## config.mk

```make
export PLATFORM = asap7
export DESIGN_NAME = spice_step_sequencer_flat
export DESIGN_NICKNAME = d
export VERILOG_FILES = /design/src/rtl/spice_step_sequencer_pkg.sv /design/src/rtl/spice_step_sequencer_if.sv /design/src/rtl/spice_step_sequencer_settle_counter.sv /design/src/rtl/spice_step_sequencer.sv /design/src/flat_wrapper.sv
export SDC_FILE = /design/constraint.sdc
export NUM_CORES = 1
export LEC_CHECK = 0
export ABC_AREA = 1
export BUFFER_PORTS_ARGS = -buffer_cell BUFx2_ASAP7_75t_R
export CORE_MARGIN = 0.5
export CORE_UTILIZATION = 25
export CORNER = TC
export DETAILED_ROUTE_END_ITERATION = 12
export PLACE_DENSITY_LB_ADDON = 0.05
export SLEW_MARGIN = 40
export SYNTH_ARGS = -nofsm -noshare
export SYNTH_HDL_FRONTEND = slang
export SYNTH_SLANG_ARGS = --single-unit
```

## constraint.sdc

```tcl
# times in ps, capacitances in fF
create_clock -name clk -period 645 [get_ports clk]
set_input_delay 32.25 -clock clk [delete_from_list [all_inputs] [get_ports clk]]
set_output_delay 32.25 -clock clk [all_outputs]
set_load 10 [all_outputs]
```

## src/rtl/spice_step_sequencer_pkg.sv

```systemverilog
// Shared definitions for the SPICE step sequencer slice.
//   ITER_MAX_DEF   : default maximum solver iterations per simulated half-cycle
//   SETTLE_MIN_DEF : default number of consecutive settled iterations that end a half-cycle
//   seq_state_t    : sequencer FSM states
package spice_step_sequencer_pkg;

    localparam int unsigned ITER_MAX_DEF   = 16;
    localparam int unsigned SETTLE_MIN_DEF = 4;

    typedef enum logic [1:0] {
        ST_IDLE,
        ST_DRIVE,
        ST_ITERATE,
        ST_DONE
    } seq_state_t;

endpackage

```

## src/rtl/spice_step_sequencer_if.sv

```systemverilog
// Control/status bundle between the sequencer and its controller / node array.
//   run, step_req, settled_i : requests and node-array status into the sequencer
//   upd_en, phi_pin          : node integrator enable and simulated chip clock level
//   step_ack, busy           : single-step completion pulse, non-idle indication
//   iter_cnt, halfcycle_cnt  : iteration count of current/last half-cycle, completed half-cycles
//   timeout                  : sticky flag, a half-cycle ran out of iterations
// master = controller side, slave = sequencer side.
interface spice_step_sequencer_if;

    logic        run;
    logic        step_req;
    logic        settled_i;
    logic        upd_en;
    logic        phi_pin;
    logic        step_ack;
    logic        busy;
    logic [7:0]  iter_cnt;
    logic [31:0] halfcycle_cnt;
    logic        timeout;

    modport master (
        output run, step_req, settled_i,
        input  upd_en, phi_pin, step_ack, busy, iter_cnt, halfcycle_cnt, timeout
    );

    modport slave (
        input  run, step_req, settled_i,
        output upd_en, phi_pin, step_ack, busy, iter_cnt, halfcycle_cnt, timeout
    );

endinterface

```

## src/rtl/spice_step_sequencer_settle_counter.sv

```systemverilog
// Iteration and settle counting for one half-cycle.
//   clk, reset : clock, synchronous active-high reset
//   settled_i  : node array reports all currents below threshold this cycle
//   clear      : zero both counters (asserted on the edge entering DRIVE)
//   en         : count this cycle (ITERATE)
//   settled    : this iteration brings the settle streak to SETTLE_MIN
//   iter_cnt   : iterations spent so far (held when en is low)
//   saturated  : this iteration brings iter_cnt to ITER_MAX
module spice_settle_counter
    import spice_step_sequencer_pkg::*;
#(
    parameter int unsigned ITER_MAX   = ITER_MAX_DEF,
    parameter int unsigned SETTLE_MIN = SETTLE_MIN_DEF
) (
    input  logic       clk,
    input  logic       reset,
    input  logic       settled_i,
    input  logic       clear,
    input  logic       en,
    output logic       settled,
    output logic [7:0] iter_cnt,
    output logic       saturated
);

    localparam logic [7:0] ITER_LIM   = 8'(ITER_MAX);
    localparam logic [7:0] SETTLE_LIM = 8'(SETTLE_MIN);

    logic [7:0] iter_q;
    logic [7:0] iter_nx;
    logic [7:0] settle_q;
    logic [7:0] settle_nx;

    always_comb begin
        iter_nx   = iter_q;
        settle_nx = settle_q;
        if (iter_q != ITER_LIM) begin
            iter_nx = iter_q + 8'd1;
        end
        if (!settled_i) begin
            settle_nx = '0;
        end else if (settle_q != SETTLE_LIM) begin
            settle_nx = settle_q + 8'd1;
        end
    end

    always_ff @(posedge clk) begin
        if (reset || clear) begin
            iter_q   <= '0;
            settle_q <= '0;
        end else if (en) begin
            iter_q   <= iter_nx;
            settle_q <= settle_nx;
        end
    end

    // Look-ahead flags so the FSM leaves ITERATE on the same edge that
    // records the final iteration.
    assign settled   = en && (settle_nx == SETTLE_LIM);
    assign saturated = en && (iter_nx == ITER_LIM);
    assign iter_cnt  = iter_q;

endmodule

```

## src/rtl/spice_step_sequencer.sv

```systemverilog
// Sequences one simulated chip half-cycle at a time for a switch-level
// node solver: toggles the simulated clock pin, then enables node
// integration until the network settles or the iteration budget runs out.
//   clk, reset : clock, synchronous active-high reset
//   bus        : slave side of spice_step_sequencer_if
//                (run, step_req, settled_i in; upd_en, phi_pin, step_ack,
//                 busy, iter_cnt, halfcycle_cnt, timeout out)
module spice_step_sequencer
    import spice_step_sequencer_pkg::*;
#(
    parameter int unsigned ITER_MAX   = ITER_MAX_DEF,
    parameter int unsigned SETTLE_MIN = SETTLE_MIN_DEF
) (
    input  logic                  clk,
    input  logic                  reset,
    spice_step_sequencer_if.slave bus
);

    seq_state_t  state;
    logic        single_q;
    logic        upd_en_q;
    logic        phi_q;
    logic        ack_q;
    logic [31:0] hc_q;
    logic        timeout_q;

    logic        start;
    logic        cnt_en;
    logic        cnt_settled;
    logic        cnt_saturated;
    logic [7:0]  cnt_iter;

    // A new half-cycle begins from IDLE on run or a lone step_req, or
    // directly from DONE while run stays high.
    assign start  = ((state == ST_IDLE) && (bus.run || bus.step_req)) ||
                    ((state == ST_DONE) && bus.run);
    assign cnt_en = (state == ST_ITERATE);

    spice_settle_counter #(
        .ITER_MAX   (ITER_MAX),
        .SETTLE_MIN (SETTLE_MIN)
    ) u_settle (
        .clk       (clk),
        .reset     (reset),
        .settled_i (bus.settled_i),
        .clear     (start),
        .en        (cnt_en),
        .settled   (cnt_settled),
        .iter_cnt  (cnt_iter),
        .saturated (cnt_saturated)
    );

    always_ff @(posedge clk) begin
        if (reset) begin
            state     <= ST_IDLE;
            single_q  <= 1'b0;
            upd_en_q  <= 1'b0;
            phi_q     <= 1'b0;
            ack_q     <= 1'b0;
            hc_q      <= '0;
            timeout_q <= 1'b0;
        end else begin
            ack_q <= 1'b0;
            case (state)
                ST_IDLE: begin
                    if (start) begin
                        state    <= ST_DRIVE;
                        phi_q    <= ~phi_q;
                        single_q <= ~bus.run;
                    end
                end
                ST_DRIVE: begin
                    state    <= ST_ITERATE;
                    upd_en_q <= 1'b1;
                end
                ST_ITERATE: begin
                    if (cnt_settled || cnt_saturated) begin
                        state    <= ST_DONE;
                        upd_en_q <= 1'b0;
                        hc_q     <= hc_q + 32'd1;
                        ack_q    <= single_q;
                        // Settling on the last permitted iteration is not a timeout.
                        if (!cnt_settled) begin
                            timeout_q <= 1'b1;
                        end
                    end
                end
                ST_DONE: begin
                    if (start) begin
                        state    <= ST_DRIVE;
                        phi_q    <= ~phi_q;
                        single_q <= 1'b0;
                    end else begin
                        state <= ST_IDLE;
                    end
                end
                default: state <= ST_IDLE;
            endcase
        end
    end

    assign bus.upd_en        = upd_en_q;
    assign bus.phi_pin       = phi_q;
    assign bus.step_ack      = ack_q;
    assign bus.busy          = (state != ST_IDLE);
    assign bus.iter_cnt      = cnt_iter;
    assign bus.halfcycle_cnt = hc_q;
    assign bus.timeout       = timeout_q;

endmodule

```

## src/flat_wrapper.sv

```systemverilog
// flat-port wrapper written by rule: the top's interface ports become plain ports
module spice_step_sequencer_flat import spice_step_sequencer_pkg::*;
#(
    parameter int unsigned ITER_MAX   = ITER_MAX_DEF,
    parameter int unsigned SETTLE_MIN = SETTLE_MIN_DEF
)
  (clk, reset, bus_run, bus_step_req, bus_settled_i, bus_upd_en, bus_phi_pin, bus_step_ack, bus_busy, bus_iter_cnt, bus_halfcycle_cnt, bus_timeout);
  spice_step_sequencer_if bus_i ();
  input  logic clk;
  input  logic reset;
  input wire logic [$bits(bus_i.run)-1:0] bus_run;
  input wire logic [$bits(bus_i.step_req)-1:0] bus_step_req;
  input wire logic [$bits(bus_i.settled_i)-1:0] bus_settled_i;
  output wire logic [$bits(bus_i.upd_en)-1:0] bus_upd_en;
  output wire logic [$bits(bus_i.phi_pin)-1:0] bus_phi_pin;
  output wire logic [$bits(bus_i.step_ack)-1:0] bus_step_ack;
  output wire logic [$bits(bus_i.busy)-1:0] bus_busy;
  output wire logic [$bits(bus_i.iter_cnt)-1:0] bus_iter_cnt;
  output wire logic [$bits(bus_i.halfcycle_cnt)-1:0] bus_halfcycle_cnt;
  output wire logic [$bits(bus_i.timeout)-1:0] bus_timeout;
  assign bus_i.run = bus_run;
  assign bus_i.step_req = bus_step_req;
  assign bus_i.settled_i = bus_settled_i;
  assign bus_upd_en = bus_i.upd_en;
  assign bus_phi_pin = bus_i.phi_pin;
  assign bus_step_ack = bus_i.step_ack;
  assign bus_busy = bus_i.busy;
  assign bus_iter_cnt = bus_i.iter_cnt;
  assign bus_halfcycle_cnt = bus_i.halfcycle_cnt;
  assign bus_timeout = bus_i.timeout;
  spice_step_sequencer #(.ITER_MAX(ITER_MAX), .SETTLE_MIN(SETTLE_MIN)) u_core (.clk(clk), .reset(reset), .bus(bus_i));
endmodule
```

After elaboration in Yosys (flattened, before gate mapping)
Cells that the tools add are included.

cells by class
  $add $sub $neg = 3
  equal/unequal tests = 10
  mux-type cells = 12
  bitwise logic cells = 5
  reduce and logical (&&, ||, !) cells = 20

operator list
  cell                                                                     number
  32-bit by 1-bit adder with 32-bit output, second input constant          1
  8-bit two-way mux                                                        3
  8-bit by 1-bit adder with 8-bit output, second input constant            2
  8-bit by 3-bit == test with 1-bit output, second input constant          1
  8-bit by 5-bit == test with 1-bit output, second input constant          1
  8-bit by 3-bit inequality test with 1-bit output, second input constant  1
  8-bit by 5-bit inequality test with 1-bit output, second input constant  1
  2-bit one-hot mux with 4 select lines                                    1
  2-bit AND reduction                                                      4
  3-bit AND reduction                                                      2
  2-bit nonzero test                                                       3
  1-bit inverter                                                           5
  2-bit == test, second input constant                                     2
  1-bit logical AND                                                        4
  1-bit logical OR                                                         4
  1-bit two-way mux                                                        4
  2-bit two-way mux                                                        2
  2-bit inequality test, second input constant                             2
  1-bit one-hot mux with 2 select lines                                    2
  3-bit OR reduction                                                       1
  2-bit by 1-bit == test with 1-bit output, second input constant          1
  2-bit logical NOT                                                        1
  2-bit by 1-bit inequality test with 1-bit output, second input constant  1
  2-bit OR reduction                                                       1

storage, ports and cells
  bits in registers = 55
  input port bits = 5
  output and inout bits = 45
  logic and storage cells = 59

Longest topological paths before layout
Gate-level depths: netlist of the first run.

  depth after elaboration = 8
  depth in mapped cells = 13
  gate-level depth less buffers = 11

Modules after synthesis
From an unflattened synthesis of the first run, not the netlist that was laid out.

second synthesis, totals
  cell total of the unflattened synthesis = 449
  area, all modules = 53.931 µm²

modules (own cells, without submodules)
  module                instances  cells an instance  area an instance (µm²)  seq. area each (µm²)
  spice_step_sequencer  1          316                37.179                  11.372
  spice_settle_counter  1          133                16.752                  4.666

Least setup slack after synthesis of the first run
OpenSTA, ideal clock, no wires.

  path type = register -> register
  from = reg u_core.u_settle.settle_q[0]
  to = reg u_core.hc_q[10], in the netlist u_core.bus.halfcycle_cnt[10]
  library setup time = 21.5 ps
  data arrival time = 314.7 ps
  data required time = 623.5 ps
  path slack = 308.8 ps
  cell stages (with the launch flop) = 11
  path buffers = 1
  period minus slack after synthesis = 336.2 ps
  cells stage by stage = DFFHQNx1 > NOR2x2 > NAND2x2 > AND2x2 > NAND2x2 > NAND2x1 > NOR2x1 > NAND3x2 > BUFx2 > NAND3x1 > AOI21x1

between the ends
  word-level cells in the longest chain between the ends = 7
  elaborated cells between the ends (all ways) = 8
  classes of those cells = add/sub: 1; eq/ne: 2; mux: 2; reduce/logical: 3

ends and longest elaborated chain
  element                                                                                                     RTL line                                                                              RTL
  from (decl)                                                                                                 spice_step_sequencer_settle_counter.sv:30                                             logic [7:0] settle_q;
  from (signal assigned)                                                                                      spice_step_sequencer_settle_counter.sv:52                                             settle_q <= settle_nx;
  8-bit by 1-bit adder with 8-bit output or 8-bit by 3-bit inequality test with 1-bit output (tied branches)  spice_step_sequencer_settle_counter.sv:42, spice_step_sequencer_settle_counter.sv:41
  8-bit two-way mux *                                                                                         spice_step_sequencer_settle_counter.sv:41                                             end else if (settle_q != SETTLE_LIM) begin
  8-bit two-way mux *                                                                                         spice_step_sequencer_settle_counter.sv:39                                             if (!settled_i) begin
  8-bit by 3-bit == test with 1-bit output *                                                                  spice_step_sequencer_settle_counter.sv:58                                             assign settled = en && (settle_nx == SETTLE_LIM);
  1-bit logical AND *                                                                                         spice_step_sequencer_settle_counter.sv:58
  1-bit logical OR *                                                                                          spice_step_sequencer.sv:77                                                            if (cnt_settled || cnt_saturated) begin
  2-bit AND reduction (no line) *                                                                             --
  to (signal assigned)                                                                                        spice_step_sequencer.sv:80                                                            hc_q <= hc_q + 32'd1;
  to (decl)                                                                                                   spice_step_sequencer.sv:24                                                            logic [31:0] hc_q;

Every way passes the cells marked *; elsewhere a longest branch is shown, timed or not.
A chain may end at the register's enable or synchronous reset.

Worst setup path in the final report of the first run
  from = reg u_core.state[0]
  to = reg u_core.hc_q[27], in the netlist u_core.bus.halfcycle_cnt[27]

between the ends
  word-level cells in the longest chain between the ends = 4
  elaborated cells between the ends (all ways) = 5
  classes of those cells = eq/ne: 1; reduce/logical: 4

ends and longest elaborated chain
  element                                      RTL line                                                                              RTL
  from (decl)                                  spice_step_sequencer.sv:19                                                            seq_state_t state;
  from (signal assigned)                       spice_step_sequencer.sv:55                                                            state <= ST_IDLE;
  from (signal assigned)                       spice_step_sequencer.sv:67                                                            state <= ST_DRIVE;
  from (signal assigned)                       spice_step_sequencer.sv:73                                                            state <= ST_ITERATE;
  2-bit == test *                              spice_step_sequencer.sv:37, spice_step_sequencer.sv:64
  1-bit logical AND, on equally long branches  spice_step_sequencer_settle_counter.sv:58, spice_step_sequencer_settle_counter.sv:59
  1-bit logical OR                             spice_step_sequencer.sv:77
  2-bit AND reduction (no line) *              --

Marked as above.

==> results.json, run 1 <==
{
  "slew_violations": 0,
  "synth_top_area_cell": "DFFHQNx1",
  "reg2regPathDepth": 12,
  "cts.sinks": 55,
  "cts_tree": "built",
  "drt_iter0_drc": 21,
  "layout.nets": 507,
  "status": "finished, final reports clean",
  "ir_drop_v": 0.00101,
  "fin_setup_tns_ps": 0,
  "initial_core_util": 0.254,
  "drtPass1Iterations": 2,
  "syn_to_final_growth_pct": 10.5,
  "skew_ps": 4.52,
  "timing.rr.end": "u_core.bus.halfcycle_cnt[27]$_SDFFE_PP0P_",
  "clockBufferDepth": 2,
  "grt_pass1_vias": 3695,
  "critPathMaxFanout": 18,
  "synth-seq-cells": 55,
  "hp-start": "bus_run",
  "slowest_stage": "NAND2x2",
  "drv_cap": 0,
  "reg2reg_slack_ps": 198,
  "synth_common_cells": "INVx1, DFFHQNx1, NAND3x1",
  "synthDistinctLibCells": 28,
  "synth_top_flop_cell": "DFFHQNx1",
  "fin_ws_ps": 198,
  "overflow": 0,
  "core_um2": 239,
  "min_to": "u_core.single_q$_SDFFE_PP0P_",
  "arrival_ps": 497,
  "die_y_um": 16.6,
  "rsz0062_at_grt": "false",
  "yosysTopAreaCellShare": 0.264,
  "syn_area_um2": 60.7,
  "place_congestion": 0.506,
  "place_ws_ps": 203,
  "die_w_um": 16.6,
  "cp.required_ps": 694,
  "hold_viol": 0,
  "grt_max_degree": 38,
  "worst_slew_pin_slew_ps": 173,
  "path_clk_slew_ps": 32,
  "cts-root-buf": "BUFx4",
  "rows": 57,
  "setup_viol": 0,
  "period_share": 0.694,
  "clk_latency_ps": 62,
  "numCtsBuffers": 5,
  "yosysWarnings": 1,
  "synth_area_leaders": "DFFHQNx1, NAND3x1, XOR2x2, NAND2x2, AOI21x1",
  "dieArea_um2": 275,
  "cts_setup_buffers": 0,
  "cp_top_family": "simple AND/OR/NAND/NOR gates",
  "crit_path_frequent_cell": "NAND2x2",
  "grt_pass1_wl_um": 1920,
  "yosysMostFrequentCell": "INVx1",
  "max_slew_margin": 0.461,
  "crit_type": "flip-flop to flip-flop",
  "worstSetupEndpointType": "flip-flop",
  "ctsHoldBuffers": 1,
  "hold_path.class": "input pin to flip-flop",
  "p_per_area_mw_per_mm2": 3520,
  "h-tree-depth": 2,
  "max_stage_delay_ps": 73,
  "cts.repair.resized": 0,
  "vias": 3714,
  "wl_per_cell_um": 1.98,
  "track_usage": 0.0554,
  "drc": 0,
  "critPathBufInv": 2,
  "syn-num-nets": 466,
  "syn_area_per_cell_um2": 0.132,
  "max_freq_ghz": 2.24,
  "synth-seq-area-share": 0.264,
  "num_io_pins": 50,
  "hpwl_um": 871,
  "fillers": 1120,
  "fin_crit_ps": 447,
  "vias_per_cell": 6.02,
  "ant_nets": 0,
  "io_buffer_count": 49,
  "p_leak_nw": 60.8,
  "hold_path_depth": 4,
  "antennaDiodeCount": 0,
  "synthArstFlopShare": 0,
  "worstSetupStartpointType": "flip-flop",
  "postSynthCellCount": 461,
  "path_cells": "INVx1 -> NOR2x2 -> NAND2x1 -> NOR2x1 -> AND3x1 -> NAND2x1 -> NOR2x1 -> NAND2x2 -> NAND2x2 -> BUFx6f -> NAND2x2 -> AOI21x1",
  "routed_wl_um": 1220,
  "drive_above_1_share": 0.372,
  "r2r_start": "u_core.state[0]$_SDFFE_PP0P_"
}
==> logic make-up (layout without fill, tap and decap cells) <==
logic type             count (synthesis)  after routing  share of synthesized area
AND/OR/NAND/NOR                      206            206                      0.410
buffers and inverters                 87            129                     0.0865
AO/OA/AOI/OAI                         75             75                      0.139
flip-flops                            55             55                      0.264
XOR/XNOR                              38             38                      0.100
==> worst register-to-register path, stage delays in order (launching register included) <==
cell and delay, ps:
DFFHQNx1 66, INVx1 27, NOR2x2 51, NAND2x1 32, NOR2x1 14, AND3x1 26, NAND2x1 11, NOR2x1 16
NAND2x2 13, NAND2x2 73, BUFx6f 68, NAND2x2 24, AOI21x1 13
==> metrics by stage <==
stage           util  area (µm²)  hold WS (ps)  total power (W)  std cells
2_1_floorplan      -        60.7          49.2         0.000175        461
5_1_grt        0.281        67.0          8.55         0.000244        617
3_3_place_gp   0.275        65.6          53.4         0.000182        606
3_5_place_dp   0.275        65.6          54.6         0.000182        606
6_report       0.281        67.0          10.4         0.000236        617
4_1_cts        0.279        66.6          9.50         0.000238        615
==> cell usage in the layout (no fill, tap or decap) <==
cell type,instances
OAI21x1,9
XOR2x2,37
NAND2x2,38
BUFx10,1
BUFx4,5
OA21x2,13
OR2x2,1
AND4x1,6
BUFx6f,1
NOR2x1,40
BUFx12,2
NOR3x2,1
INVx1,61
DFFHQNx1,55
NOR3x1,5
AOI21x1,40
XNOR2x2,1
OA211x2,7
AND2x2,14
NOR2x2,5
NAND3x1,45
NAND2x1,35
BUFx2,52
INVx2,4
AO21x1,5
AO32x1,1
AND3x1,12
NAND3x2,2
BUFx3,3
OR3x1,2
==> worst max-delay path by stage <==
| stage | start | to | slack, ps | cells after the start |
|---|---|---|---|---|
| detailed placement | u_core.state[0]$_SDFFE_PP0P_ | u_core.bus.halfcycle_cnt[30]$_SDFFE_PP0P_ | 203 | 12 |
| global route | u_core.state[0]$_SDFFE_PP0P_ | u_core.bus.halfcycle_cnt[31]$_SDFFE_PP0P_ | 175 | 12 |
| finish | u_core.state[0]$_SDFFE_PP0P_ | u_core.bus.halfcycle_cnt[27]$_SDFFE_PP0P_ | 198 | 12 |
| CTS | u_core.state[0]$_SDFFE_PP0P_ | u_core.bus.halfcycle_cnt[29]$_SDFFE_PP0P_ | 195 | 12 |
| floorplan | u_core.u_settle.settle_q[0]$_SDFFE_PP0P_ | u_core.bus.halfcycle_cnt[10]$_SDFFE_PP0P_ | 309 | 10 |
| global placement | u_core.state[0]$_SDFFE_PP0P_ | u_core.bus.halfcycle_cnt[27]$_SDFFE_PP0P_ | 210 | 12 |
==> flip-flops by register name, indices dropped and copies added (netlist names) <==
register                  count
u_core.bus.step_ack           1
u_core.single_q               1
u_core.bus.halfcycle_cnt     32
u_core.u_settle.settle_q      8
u_core.state                  2
u_core.u_settle.iter_cnt      8
u_core.bus.phi_pin            1
u_core.bus.timeout            1
u_core.bus.upd_en             1
==> per-layer routing <==
layer	GRT usage	vias up	wire length, µm
M1	-	1537	-
M2	0.136	2050	577
M3	0.106	91	574
M4	0.0148	36	42
M5	0.0135	0	29
M6	0	0	0
M7	0	-	0
==> power breakdown <==
part / total [W] / switching [W] / leakage [nW] / internal, W
Sequential: 0.000116 / 0.00000714 / 12.1 / 0.000109
Combinational: 0.0000608 / 0.0000401 / 47.6 / 0.0000207
Clock: 0.0000583 / 0.0000346 / 1.04 / 0.0000237
==> final cells by class <==
class,count,area [µm²],share of cell area
flip-flops and latches,55,16.0,0.239
clock buffers,8,0.860,0.0128
inverters,65,2.90,0.0433
repair buffers,56,4.52,0.0674
multi-input cells,319,39.4,0.588
well taps,114,3.32,0.0496
No activity file was read; power rests on OpenSTA's default activity.
==> inputs of run 2 (changes only) <==
clock period = 460 ps   (was 645 ps; I/O delays follow)
==> run 2 against run 1 <==
Compared with the run above: register-to-register slack worse by 130 ps; die area did not move; clock-buffer cell count unchanged; combinational power is 42% higher; sequential cell count is the same; first-iteration DRC count grew 86%.
==> results.json, run 2 (synthesized netlist as in run 1, its figures left out) <==
{
  "h-tree-depth": 2,
  "worst_slew_pin_slew_ps": 172,
  "vias": 3673,
  "drv_cap": 0,
  "wl_per_cell_um": 1.99,
  "die_y_um": 16.6,
  "cp.required_ps": 522,
  "grt_pass1_vias": 3610,
  "cts.sinks": 55,
  "fillers": 1119,
  "vias_per_cell": 5.91,
  "seq_area_um2": 16.0,
  "finalNonFillerCells": 621,
  "drtPass1Iterations": 2,
  "path_clk_slew_ps": 33,
  "setup_viol": 0,
  "ir_drop_v": 0.00131,
  "dieArea_um2": 275,
  "die_w_um": 16.6,
  "critPathMaxFanout": 33,
  "hpwl_um": 892,
  "crit_type": "flip-flop to flip-flop",
  "io_buffer_count": 49,
  "worstSetupEndpointType": "flip-flop",
  "fin_crit_ps": 396,
  "skew_ps": 4.48,
  "num_io_pins": 50,
  "cts_tree": "built",
  "startpoint": "u_core.u_settle.iter_cnt[1]$_SDFFE_PP0P_",
  "layout_commonest_cell": "INVx1",
  "p_per_area_mw_per_mm2": 4870,
  "cp_top_family": "simple AND/OR/NAND/NOR gates",
  "drive_above_1_share": 0.377,
  "final_cell_mix": "INVx1, DFFHQNx1, BUFx2",
  "fin_ws_ps": 63.5,
  "max_slew_margin": 0.464,
  "initial_core_util": 0.254,
  "cts.repair.resized": 0,
  "grt_max_degree": 37,
  "clockBufferDepth": 2,
  "p_leak_nw": 61.7,
  "place_ws_ps": 67.4,
  "multi_input_area_um2": 39.4,
  "overflow": 0,
  "critPathBufInv": 2,
  "reg2regPathDepth": 10,
  "core_um2": 239,
  "ant_nets": 0,
  "hold_path_depth": 4,
  "place_congestion": 0.512,
  "numCtsBuffers": 5,
  "placed_cells": 608,
  "largest_reg_flops": 32,
  "status": "finished, final reports clean",
  "r2r_start": "u_core.u_settle.iter_cnt[1]$_SDFFE_PP0P_",
  "cts-root-buf": "BUFx4",
  "path_depth": 10,
  "rsz0062_at_grt": "false",
  "max_stage_delay_ps": 86,
  "hold_path.class": "input pin to flip-flop",
  "antennaDiodeCount": 0,
  "syn_to_final_growth_pct": 11.3,
  "cts_setup_buffers": 0,
  "worstSetupStartpointType": "flip-flop",
  "arrival_ps": 458,
  "path_cells": "NOR3x2 -> NAND3x2 -> NOR2x2 -> XOR2x2 -> NOR2x1 -> NAND2x2 -> BUFx3 -> INVx1 -> NAND2x1 -> AOI21x1",
  "slew_violations": 0,
  "grt_pass1_wl_um": 1910,
  "drt_iter0_drc": 39,
  "slowest_stage": "DFFHQNx1",
  "clk_latency_ps": 62,
  "max_freq_ghz": 2.52,
  "hold_viol": 0,
  "fin_setup_tns_ps": 0,
  "routed_wl_um": 1230,
  "period_share": 0.862,
  "drc": 0,
  "rows": 57,
  "hp-start": "bus_step_req",
  "layout.nets": 511,
  "track_usage": 0.0555
}
run 2: cell count changes in the layout (fill, tap and decap cells not counted):
cell / delta
BUFx4f: +2
BUFx16f: +1
BUFx3: +1
BUFx2: +1
BUFx12: -1
run 2: repair_timing:
| action | in CTS | in global routing |
|---|---|---|
| hold endpoints to repair | 1 | 2 |
| setup endpoints to repair | 0 | 0 |
| hold buffers | 1 | 2 |
run 2: worst reg2reg max path, stage by stage, from the launching register on:
cell and delay [ps]:
DFFHQNx1 86, NOR3x2 38, NAND3x2 30, NOR2x2 17, XOR2x2 40, NOR2x1 18
NAND2x2 17, BUFx3 81, INVx1 39, NAND2x1 18, AOI21x1 13
run 2: worst paths after layout:
kind	end	slack, ps
setup / recovery	u_core.bus.timeout$_SDFFE_PP0P_	64
hold / removal	u_core.single_q$_SDFFE_PP0P_	6
setup reg to reg	u_core.bus.timeout$_SDFFE_PP0P_	64
hold reg to reg	u_core.bus.timeout$_SDFFE_PP0P_	53
run 2: cell type report:
cell class,count,area share
flip-flops and latches,55,0.238
well taps,114,0.0492
clock buffers,8,0.0121
multi-input cells,319,0.583
repair buffers,60,0.0747
inverters,65,0.0430
run 2: metrics by stage:
step                cell area [µm²]  hold WS, ps  utilization  power [W]
floorplan                      60.7         40.0            -   0.000245
global placement               65.9         53.7        0.276   0.000256
detailed placement             65.9         53.8        0.276   0.000256
CTS                            66.8         1.02        0.280   0.000332
global route                   67.5         1.94        0.283   0.000342
finish                         67.5         6.26        0.283   0.000329
run 2: power breakdown:
group          switching, W  internal [W]
logic             0.0000563     0.0000301
registers         0.0000100      0.000153
clock network     0.0000491     0.0000300
total              0.000115      0.000213
run 2: routing by layer:
metal	part of all wire	wire length, µm	track usage	up-vias
M3	0.49	609	0.111	84
M1	-	-	-	1545
M2	0.44	547	0.128	2006
M7	0	0	0	-
M5	0.023	28	0.0134	0
M6	0	0	0	0
M4	0.039	48	0.0169	38
==> inputs of run 3 (changes only) <==
HOLD_SLACK_MARGIN = 2.0   (was default)
SYNTH_HIERARCHICAL = 1   (was default)
SYNTH_MINIMUM_KEEP_SIZE = 0   (was default)
==> run 3 against run 2 <==
Compared with the run above: non-clock buffer count did not move; setup slack got worse by 21 ps; sequential share of layout area rose by 2.4 points; global-route usage up 0.34 points; cell count fell by 1.3%; cell area decreased by 9.3%; hold slack better by 7.7 ps; clock power increased by 5.8%; clock-buffer cell count shrank 1; first-iteration DRC count up 2.6%; clock skew rose by 0.18 ps; synthesized area is 11% lower; critical path type unchanged; critical endpoint is now u_core/bus.halfcycle_cnt[10]$_SDFFE_PP0P_; largest cell class unchanged.
==> results.json, run 3 <==
{
  "status": "finished, final reports clean",
  "setup_viol": 0,
  "synth_top_area_cell": "DFFHQNx1",
  "cts_tree": "built",
  "crit_type": "flip-flop to flip-flop",
  "p_leak_nw": 50.5,
  "core_um2": 213,
  "yosysTopAreaCellShare": 0.297,
  "yosysMostFrequentCell": "NOR2x1",
  "worstSetupStartpointType": "flip-flop",
  "io_buffer_count": 49,
  "fillers": 1037,
  "arrival_ps": 468,
  "num_io_pins": 50,
  "wl_per_cell_um": 1.84,
  "synth_area_leaders": "DFFHQNx1, NOR2x1, NAND2x1, INVx1, OAI21x1",
  "synthArstFlopShare": 0,
  "hold_path.class": "input pin to flip-flop",
  "drtPass1Iterations": 2,
  "worst_slew_pin_slew_ps": 107,
  "die_y_um": 15.7,
  "critPathMaxFanout": 9,
  "max_slew_margin": 0.665,
  "grt_max_degree": 30,
  "largest_reg_flops": 32,
  "cts_setup_buffers": 0,
  "rsz0062_at_grt": "false",
  "vias": 3532,
  "ir_drop_v": 0.00171,
  "layout_commonest_cell": "NOR2x1",
  "postSynthCellCount": 449,
  "drc": 0,
  "synth_common_cells": "NOR2x1, INVx1, DFFHQNx1",
  "drv_cap": 0,
  "initial_core_util": 0.253,
  "clk_latency_ps": 62,
  "numCtsBuffers": 5,
  "skew_ps": 4.66,
  "path_clk_slew_ps": 32,
  "syn-num-nets": 454,
  "dieArea_um2": 246,
  "track_usage": 0.0589,
  "placed_cells": 599,
  "cp.required_ps": 510,
  "syn_area_um2": 53.9,
  "fin_crit_ps": 418,
  "cts.sinks": 55,
  "rows": 54,
  "hpwl_um": 899,
  "routed_wl_um": 1130,
  "layout.nets": 509,
  "finalNonFillerCells": 613,
  "die_w_um": 15.7,
  "synth-seq-area-share": 0.297,
  "grt_pass1_wl_um": 1800,
  "grt_pass1_vias": 3559,
  "drt_iter0_drc": 40,
  "p_per_area_mw_per_mm2": 5900,
  "synth-seq-cells": 55,
  "yosysWarnings": 34,
  "overflow": 0,
  "syn_to_final_growth_pct": 13.5,
  "vias_per_cell": 5.76,
  "drive_above_1_share": 0.275,
  "cts-root-buf": "BUFx4",
  "place_congestion": 0.531,
  "antennaDiodeCount": 0,
  "synth_top_flop_cell": "DFFHQNx1",
  "syn_area_per_cell_um2": 0.120,
  "clockBufferDepth": 2,
  "slew_violations": 0,
  "hold_viol": 0,
  "synthDistinctLibCells": 33,
  "max_freq_ghz": 2.39,
  "worstSetupEndpointType": "flip-flop",
  "period_share": 0.909,
  "final_cell_mix": "NOR2x1, INVx1, BUFx2, DFFHQNx1, NAND2x1",
  "ant_nets": 0,
  "fin_setup_tns_ps": 0,
  "h-tree-depth": 2
}
-- run 3: path summary, 6_finish.rpt --
path | cells past startpoint | from | to | slack, ps
worst min register to register | 2 | u_core/single_q$_SDFFE_PP0P_ | u_core/bus.step_ack$_SDFF_PP0_ | 60
worst max register to register | 13 | u_core/u_settle/iter_cnt[0]$_SDFFE_PP0P_ | u_core/bus.halfcycle_cnt[10]$_SDFFE_PP0P_ | 42
worst max-delay path | 13 | u_core/u_settle/iter_cnt[0]$_SDFFE_PP0P_ | u_core/bus.halfcycle_cnt[10]$_SDFFE_PP0P_ | 42
worst min-delay path | 4 | bus_run | u_core/state[0]$_SDFFE_PP0P_ | 14
-- run 3: power breakdown --
part / leakage [nW] / total [W] / internal [W] / switching [W]
clock: 1.12 / 0.0000837 / 0.0000339 / 0.0000498
sequential: 12.1 / 0.000171 / 0.000157 / 0.0000132
combinational: 37.4 / 0.000107 / 0.0000372 / 0.0000696
-- run 3: cell type report --
| type | instances | area (µm²) | area share |
|---|---|---|---|
| sequential | 55 | 16.0 | 0.262 |
| tap | 108 | 3.15 | 0.0514 |
| timing repair buffer | 60 | 4.45 | 0.0726 |
| clock buffer | 7 | 0.831 | 0.0136 |
| clock inverter | 1 | 0.0729 | 0.00119 |
| inverter | 75 | 3.41 | 0.0557 |
| multi-input combinational | 307 | 33.3 | 0.544 |
-- run 3: repair_timing --
| action | 4_1_cts | 5_1_grt |
|---|---|---|
| endpoints found under the hold margin | 4 | 0 |
| hold buffers | 6 | 0 |
| gates resized for setup | 0 | 0 |
-- run 3: cell families after synthesis --
kind of cell	after synthesis	share of synthesized area
buffers and inverters	87	0.0854
AND/OR/NAND/NOR	213	0.421
flip-flops	55	0.297
AO/OA/AOI/OAI	89	0.181
XOR/XNOR	5	0.0149
-- run 3: through the flow --
step | util | total power [W] | cell area [µm²] | hold slack [ps] | worst slack (ps)
after CTS | 0.287 | 0.000366 | 61.2 | 9.60 | 40.3
after detailed placement | 0.281 | 0.000285 | 59.9 | 58.7 | 42.8
after floorplan | - | 0.000271 | 53.9 | 32.2 | 59.3
final | 0.287 | 0.000361 | 61.2 | 13.9 | 42.0
after global placement | 0.281 | 0.000286 | 59.9 | 59.3 | 47.3
after global routing | 0.287 | 0.000376 | 61.2 | 10.1 | 22.2
-- run 3: routing by layer --
metal | part of all wire | vias to the layer above | routed length [µm] | GRT usage
M7 | 0 | - | 0 | 0
M6 | 0 | 0 | 0 | 0
M5 | 0.024 | 0 | 27 | 0.0160
M4 | 0.031 | 35 | 35 | 0.0125
M3 | 0.53 | 96 | 596 | 0.127
M2 | 0.41 | 1881 | 467 | 0.128
M1 | - | 1520 | - | -
-- run 3: worst max-delay path: stages, from the launching register on --
cell and delay [ps]:
DFFHQNx1 82, NOR2x2 29, NAND3x1 34, NOR3x2 27
XOR2x2 40, NOR3x1 16, INVx1 14, NAND2x1 14
NAND2x2 37, NOR2x2 25, NAND2x2 20, NOR2x1 19
NAND2x1 16, AND3x2 29
